File: src/rtl/axis_downsizer.sv
// AXI-stream width downsizer: splits each IN_W-bit beat into RATIO narrow
// OUT_W-bit beats, least significant sub-word first, optionally skipping
// sub-words whose byte enables are all clear.
`timescale 1ns/1ps
module axis_downsizer #(
    parameter int OUT_W      = 512,
    parameter int RATIO      = 2,
    parameter int DROP_EMPTY = 1
) (
    input  logic                      clk,
    input  logic                      rst_n,
    input  logic [OUT_W*RATIO-1:0]    in_data,
    input  logic [OUT_W*RATIO/8-1:0]  in_keep,
    input  logic                      in_valid,
    input  logic                      in_last,
    output logic                      in_ready,
    output logic [OUT_W-1:0]          out_data,
    output logic [OUT_W/8-1:0]        out_keep,
    output logic                      out_valid,
    output logic                      out_last,
    input  logic                      out_ready,
    output logic [31:0]               stat_in_beats,
    output logic [31:0]               stat_out_beats
);

    localparam int IN_W  = OUT_W * RATIO;
    localparam int KW    = OUT_W / 8;
    localparam int IN_KW = IN_W / 8;
    localparam int IDX_W = $clog2(RATIO);

    typedef enum logic [0:0] {
        ST_IDLE = 1'b0,
        ST_SEND = 1'b1
    } state_t;

    // One bit per sub-word: set when that sub-word has at least one byte enabled.
    function automatic logic [RATIO-1:0] slice_nonzero(input logic [IN_KW-1:0] keep);
        logic [RATIO-1:0] nz;
        nz = {RATIO{1'b0}};
        for (int i = 0; i < RATIO; i++) begin
            nz[i] = |keep[i*KW +: KW];
        end
        return nz;
    endfunction

    // Lowest set sub-word index at or above 'from'; zero when none is set.
    function automatic logic [IDX_W-1:0] first_set_from(input logic [RATIO-1:0] nz, input int from);
        logic [IDX_W-1:0] r;
        r = {IDX_W{1'b0}};
        for (int i = RATIO - 1; i >= 0; i--) begin
            if (nz[i] && (i >= from)) begin
                r = IDX_W'(i);
            end
        end
        return r;
    endfunction

    // Highest set sub-word index; zero when none is set.
    function automatic logic [IDX_W-1:0] highest_set(input logic [RATIO-1:0] nz);
        logic [IDX_W-1:0] r;
        r = {IDX_W{1'b0}};
        for (int i = 0; i < RATIO; i++) begin
            if (nz[i]) begin
                r = IDX_W'(i);
            end
        end
        return r;
    endfunction

    state_t             state_r, state_n;
    logic [IN_W-1:0]    data_r, data_n;
    logic [IN_KW-1:0]   keep_r, keep_n;
    logic               last_r, last_n;
    logic [IDX_W-1:0]   idx_r, idx_n;
    logic [IDX_W-1:0]   fin_r, fin_n;
    logic               run_r;
    logic [OUT_W-1:0]   out_data_r, out_data_n;
    logic [KW-1:0]      out_keep_r, out_keep_n;
    logic               out_valid_r, out_valid_n;
    logic               out_last_r, out_last_n;
    logic [31:0]        stat_in_r, stat_out_r;

    logic [RATIO-1:0]   in_nz_s, held_nz_s;
    logic               load_skip_s;
    logic [IDX_W-1:0]   load_idx_s, load_fin_s, adv_idx_s;
    logic               is_final_s, in_ready_s, in_xfer_s, out_xfer_s;
    logic               load_s, drop_s, finish_s, advance_s, to_idle_s;

    // Sub-word selection for a newly arriving beat and for stepping the held beat.
    always_comb begin
        in_nz_s   = slice_nonzero(in_keep);
        held_nz_s = slice_nonzero(keep_r);
        if (DROP_EMPTY != 0) begin
            load_skip_s = (in_nz_s == {RATIO{1'b0}}) && !in_last;
            load_idx_s  = first_set_from(in_nz_s, 0);
            load_fin_s  = highest_set(in_nz_s);
            adv_idx_s   = first_set_from(held_nz_s, int'(idx_r) + 1);
        end else begin
            load_skip_s = 1'b0;
            load_idx_s  = {IDX_W{1'b0}};
            load_fin_s  = IDX_W'(RATIO - 1);
            adv_idx_s   = idx_r + IDX_W'(1);
        end
    end

    // Handshake decode; in_ready only looks at registered state and out_ready.
    always_comb begin
        is_final_s = (idx_r == fin_r);
        if (state_r == ST_IDLE) begin
            in_ready_s = run_r;
        end else begin
            in_ready_s = run_r && is_final_s && out_ready;
        end
        in_xfer_s  = in_valid && in_ready_s;
        out_xfer_s = out_valid_r && out_ready;
        load_s     = in_xfer_s && !load_skip_s;
        drop_s     = in_xfer_s && load_skip_s;
        finish_s   = (state_r == ST_SEND) && out_xfer_s && is_final_s && !in_xfer_s;
        advance_s  = (state_r == ST_SEND) && out_xfer_s && !is_final_s;
        to_idle_s  = drop_s || finish_s;
    end

    // Next-state logic of the IDLE/SEND controller.
    always_comb begin
        state_n = state_r;
        case (state_r)
            ST_IDLE: begin
                if (load_s) begin
                    state_n = ST_SEND;
                end else begin
                    state_n = ST_IDLE;
                end
            end
            ST_SEND: begin
                if (load_s || !to_idle_s) begin
                    state_n = ST_SEND;
                end else begin
                    state_n = ST_IDLE;
                end
            end
            default: begin
                state_n = ST_IDLE;
            end
        endcase
    end

    // Held-beat and output register next values: clear, load, step or hold.
    always_comb begin
        data_n      = data_r;
        keep_n      = keep_r;
        last_n      = last_r;
        idx_n       = idx_r;
        fin_n       = fin_r;
        out_data_n  = out_data_r;
        out_keep_n  = out_keep_r;
        out_valid_n = out_valid_r;
        out_last_n  = out_last_r;
        if (load_s) begin
            data_n      = in_data;
            keep_n      = in_keep;
            last_n      = in_last;
            idx_n       = load_idx_s;
            fin_n       = load_fin_s;
            out_valid_n = 1'b1;
            out_data_n  = in_data[int'(load_idx_s)*OUT_W +: OUT_W];
            out_keep_n  = in_keep[int'(load_idx_s)*KW +: KW];
            out_last_n  = in_last && (load_idx_s == load_fin_s);
        end else if (to_idle_s) begin
            idx_n       = {IDX_W{1'b0}};
            out_valid_n = 1'b0;
            out_last_n  = 1'b0;
            out_data_n  = {OUT_W{1'b0}};
            out_keep_n  = {KW{1'b0}};
        end else if (advance_s) begin
            idx_n       = adv_idx_s;
            out_data_n  = data_r[int'(adv_idx_s)*OUT_W +: OUT_W];
            out_keep_n  = keep_r[int'(adv_idx_s)*KW +: KW];
            out_last_n  = last_r && (adv_idx_s == fin_r);
        end else begin
            // no transfer: beat, index and outputs stay put
            idx_n       = idx_r;
            out_valid_n = out_valid_r;
        end
    end

    // Controller state register.
    always_ff @(posedge clk or negedge rst_n) begin
        if (!rst_n) begin
            state_r <= ST_IDLE;
        end else begin
            state_r <= state_n;
        end
    end

    // Held beat and registered output stage.
    always_ff @(posedge clk or negedge rst_n) begin
        if (!rst_n) begin
            data_r      <= {IN_W{1'b0}};
            keep_r      <= {IN_KW{1'b0}};
            last_r      <= 1'b0;
            idx_r       <= {IDX_W{1'b0}};
            fin_r       <= {IDX_W{1'b0}};
            out_data_r  <= {OUT_W{1'b0}};
            out_keep_r  <= {KW{1'b0}};
            out_valid_r <= 1'b0;
            out_last_r  <= 1'b0;
        end else begin
            data_r      <= data_n;
            keep_r      <= keep_n;
            last_r      <= last_n;
            idx_r       <= idx_n;
            fin_r       <= fin_n;
            out_data_r  <= out_data_n;
            out_keep_r  <= out_keep_n;
            out_valid_r <= out_valid_n;
            out_last_r  <= out_last_n;
        end
    end

    // Holds in_ready low during reset and releases it on the first edge afterwards.
    always_ff @(posedge clk or negedge rst_n) begin
        if (!rst_n) begin
            run_r <= 1'b0;
        end else begin
            run_r <= 1'b1;
        end
    end

    // Accepted-beat counters on both channels, wrapping at 2^32.
    always_ff @(posedge clk or negedge rst_n) begin
        if (!rst_n) begin
            stat_in_r  <= 32'd0;
            stat_out_r <= 32'd0;
        end else begin
            if (in_xfer_s) begin
                stat_in_r <= stat_in_r + 32'd1;
            end else begin
                stat_in_r <= stat_in_r;
            end
            if (out_xfer_s) begin
                stat_out_r <= stat_out_r + 32'd1;
            end else begin
                stat_out_r <= stat_out_r;
            end
        end
    end

    assign in_ready       = in_ready_s;
    assign out_data       = out_data_r;
    assign out_keep       = out_keep_r;
    assign out_valid      = out_valid_r;
    assign out_last       = out_last_r;
    assign stat_in_beats  = stat_in_r;
    assign stat_out_beats = stat_out_r;

endmodule

File: config.mk
export PLATFORM = asap7
export DESIGN_NAME = axis_downsizer
export DESIGN_NICKNAME = d
export VERILOG_FILES = /design/src/rtl/axis_downsizer.sv
export SDC_FILE = /design/constraint.sdc
export NUM_CORES = 2
export LEC_CHECK = 0
export BUFFER_PORTS_ARGS = -buffer_cell BUFx2_ASAP7_75t_R
export CAP_MARGIN = 30
export CORE_AREA = 1 1 61.3 61.5
export CORNER = WC
export CTS_CLUSTER_SIZE = 20
export DETAILED_ROUTE_END_ITERATION = 8
export DIE_AREA = 0 0 62.3 62.5
export PLACE_DENSITY = 0.66
export SLEW_MARGIN = 20
export SYNTH_ARGS = -nofsm -noshare
export SYNTH_HDL_FRONTEND = slang
export SYNTH_SLANG_ARGS = --single-unit
export TNS_END_PERCENT = 20
File: constraint.sdc
# times in ps, capacitances in fF
create_clock -name clk -period 780 [get_ports clk]
set_input_delay 117 -clock clk [delete_from_list [all_inputs] [get_ports clk]]
set_output_delay 117 -clock clk [all_outputs]
set_load 5 [all_outputs]
==> flow_summary.toml <==
[floorplanning]
die_w_um = 62.30
die_h_um = 62.50
ios = 1800
initial_core_util_pct = 36.22
fp-row-count = 223
core-area_um2 = 3629
dieArea_um2 = 3894

[layout]
nets = 15690
fin_cells = 15280
final_common_cell = "BUFx2"
n_antenna_cell = 0
syn2layout_area_growth_pct = 35.20
final_cell_mix = "BUFx2 (4,501), TIEHIx1 (1,800), DFFASRHQNx1 (1,799), AO21x1 (1,669), NOR2x1 (1,166)"
drive_above_1_share_pct = 41.50

[power]
p_sw_share_pct = 37.57
share_comb_of_total_power_pct = 46.8
power.internal_uw = 7629
cellPowerDensity_nw_per_um2 = 6892
peakVddDrop_mv = 3.787
power_leakage_uw = 17.30
clkPwrFrac_pct = 16.8
power_frac_seq_pct = 36.4
power_switching_uw = 4601

[sta]
slew-limit-headroom_pct = 16.91
setup_viol = 0
fin_hold_ws_ps = 28.95
slew_violations = 0
worstMarginPinSlew_ps = 265.9
timing.final.hold_violations = 0
max_freq_mhz = 1348
rsz0062_at_grt = "no"
period_share_pct = 95.12
skew_ps = 25.89
min_period_ps = 742.0

[routing]
m3_length_um = 22480
drtIter0Drc = 3141
drt-pass1-iter-count = 4
drt_wl_total_um = 49730
m4_length_um = 9644
num_vias = 119200
wl_m2_um = 14260
wl_per_cell_um = 3.256
route.detailed.drc = 0
via_per_inst = 7.803
antenna_left = 0

[critical_path]
r2r_end = "out_data[272]"
endpoint_kind = "register"
worst_path_max_delay_cell = "AO21x2"
rr_worst_depth = 8
critPathLaunchType = "register"
path_buf_inv = 1
r2r_start = "keep_r[76]"
crit_arrival_ps = 889
crit_fanout = 46
crit_chain = "AND4x1 -> AND5x1 -> AND4x1 -> AO21x2 -> BUFx6f -> OR2x2 -> OAI21x1 -> AO222x2"
critPathTopFamily = "simple AND/OR/NAND/NOR gates"
required_ps = 927
crit_top_cell = "AND4x1"
slowest_delay_ps = 114
critical_path_class = "reg2reg"
regToRegSetupSlack_ps = 38

[global_routing]
grt_pass1_wl_um = 69600
grt_overflow = 0
grt_max_degree = 80
grt_pass1_vias = 102800
grt_usage_pct = 14.71

[clock_network]
cts_max_level = 3
cts.sinks = 1799
clockRootBuffer = "BUFx16f"
clk_path_buf_depth = 4
path_clk_slew_ps = 26
clk_latency_ps = 178
numCtsBuffers = 111
cts_tree = "built"

[placed_design]
gp_congestion = 0.6586
numPortBuffers = 1799
placed_cells = 12600
dp_hpwl_um = 35990

[synth]
synth_ff_type = "DFFASRHQNx1"
synth-seq-cells = 1799
syn_area_um2 = 1314
synthArstFlopShare_pct = 100.0
netlist_instances = 8637
yosysUniqueCellTypes = 29
synth_adder_area_share_pct = 0
ys_warn_count = 1
yosysTopAreaCellShare_pct = 51.89
synth_xor_area_share_pct = 0.6978
synth_seq_area_share_pct = 51.89
postSynthAreaPerCell_um2 = 0.1522
yosysTopAreaCell = "DFFASRHQNx1"
ys_top_cells_by_area = "DFFASRHQNx1 (52%), AO21x1 (11%), NOR2x1 (7.8%)"
synth_comb_area_leader = "compound AO/OA/AOI/OAI gates"
synthSimpleGateAreaFrac_pct = 16.91
synth_compound_area_share_pct = 24.06

[flow_run]
max-cap-violations = 0

[worst_hold_path]
holdPathStages = 4
min_to = "data_r[351]"
hold_class = "in2reg"
hp-start = "in_data[351]"

[run_status]
status = "complete, no violations"
## synth_stat cells (5+ instances only)
| cell | instances |
|---|---|
| XNOR2x2 | 55 |
| DFFASRHQNx1 | 1799 |
| NOR2x1 | 1168 |
| OR2x2 | 527 |
| OAI21x1 | 521 |
| INVx1 | 648 |
| OR3x1 | 151 |
| AOI22x1 | 127 |
| AO21x1 | 1672 |
| AO222x2 | 512 |
| OR5x1 | 24 |
| AND4x1 | 10 |
| OA21x2 | 5 |
| AND2x2 | 10 |
| AND5x1 | 8 |
| AND3x1 | 578 |
| OR4x1 | 34 |
| BUFx2 | 768 |
## routing by layer
metal	global-route usage [%]	vias to the layer above	part of all wire [%]
M3	28.05	12270	45
M5	5.369	88	6.4
M1	-	39990	-
M4	8.109	1880	19
M7	0.06210	-	0.068
M2	31.26	64940	29
M6	0.2259	20	0.27
## cells by family (layout without fill, tap and decap cells)
group           count (synthesis)  in the layout
xor+xnor                       57             57
simple gates                 2520           2520
compound gates               2842           2842
buf+inv                      1418           5586
other cells                     1           1800
flops                        1799           1799
## state kept, by name, indices dropped and copies added, names as in the netlist
register,count
data_r,1024
fin_r,1
idx_r,1
keep_r,128
last_r,1
out_data,512
out_keep,64
out_last,1
out_valid,1
run_r,1
stat_in_beats,32
stat_out_beats,32
state_r,1
## per-stage QoR
step / util, % / setup TNS (ps) / setup slack, ps / area, µm² / power, µW
finish: 48.97 / 0 / 38.03 / 1777 / 12250
floorplan: - / 0 / 76.73 / 1393 / 8525
global route: 48.97 / 0 / 19.44 / 1777 / 12590
global placement: 42.32 / -1612 / -19.12 / 1536 / 9834
detailed placement: 42.32 / -2008 / -19.77 / 1536 / 9870
CTS: 48.95 / 0 / 45.28 / 1776 / 12210
## power groups by stage
| stage | Clock [µW] | Combinational, µW | Sequential, µW |
|---|---|---|---|
| final | 2060 | 5730 | 4460 |
| after global routing | 2120 | 5960 | 4510 |
| after CTS | 2050 | 5710 | 4450 |
| after detailed placement | 0 | 5390 | 4480 |
| after global placement | 0 | 5360 | 4470 |
| after floorplan | 0 | 4130 | 4390 |
## what timing repair did
action / CTS / global route
setup buffers: 0 / 0
hold buffers: 2491 / 0
resized for setup: 0 / 0
hold endpoints to repair: 1722 / 0
## worst min-delay path, stage by stage
cell	delay [ps]
BUFx2	24
BUFx2	28
BUFx2	27
AO21x1	30
## final cells by class
type	count	area [µm²]
tie	1800	78.73
sequential	1799	682.0
multi-input combinational	5419	548.0
clock inverter	13	3.135
timing repair buffer	4755	361.6
fill	17310	1852
clock buffer	170	55.64
tap	671	19.57
inverter	648	28.34
## worst max path at each step
| stage | slack [ps] | to | start | cells after the start |
|---|---|---|---|---|
| final | 38 | out_data[272] | keep_r[76] | 8 |
| after global routing | 19 | out_data[221] | keep_r[76] | 9 |
| after CTS | 45 | out_data[267] | keep_r[76] | 9 |
| after detailed placement | -20 | data_r[736] | in_keep[50] | 11 |
| after global placement | -19 | data_r[228] | in_keep[50] | 11 |
| after floorplan | 77 | stat_out_beats[31] | out_valid | 8 |
Note: power is estimated with default switching activity, not from simulation.
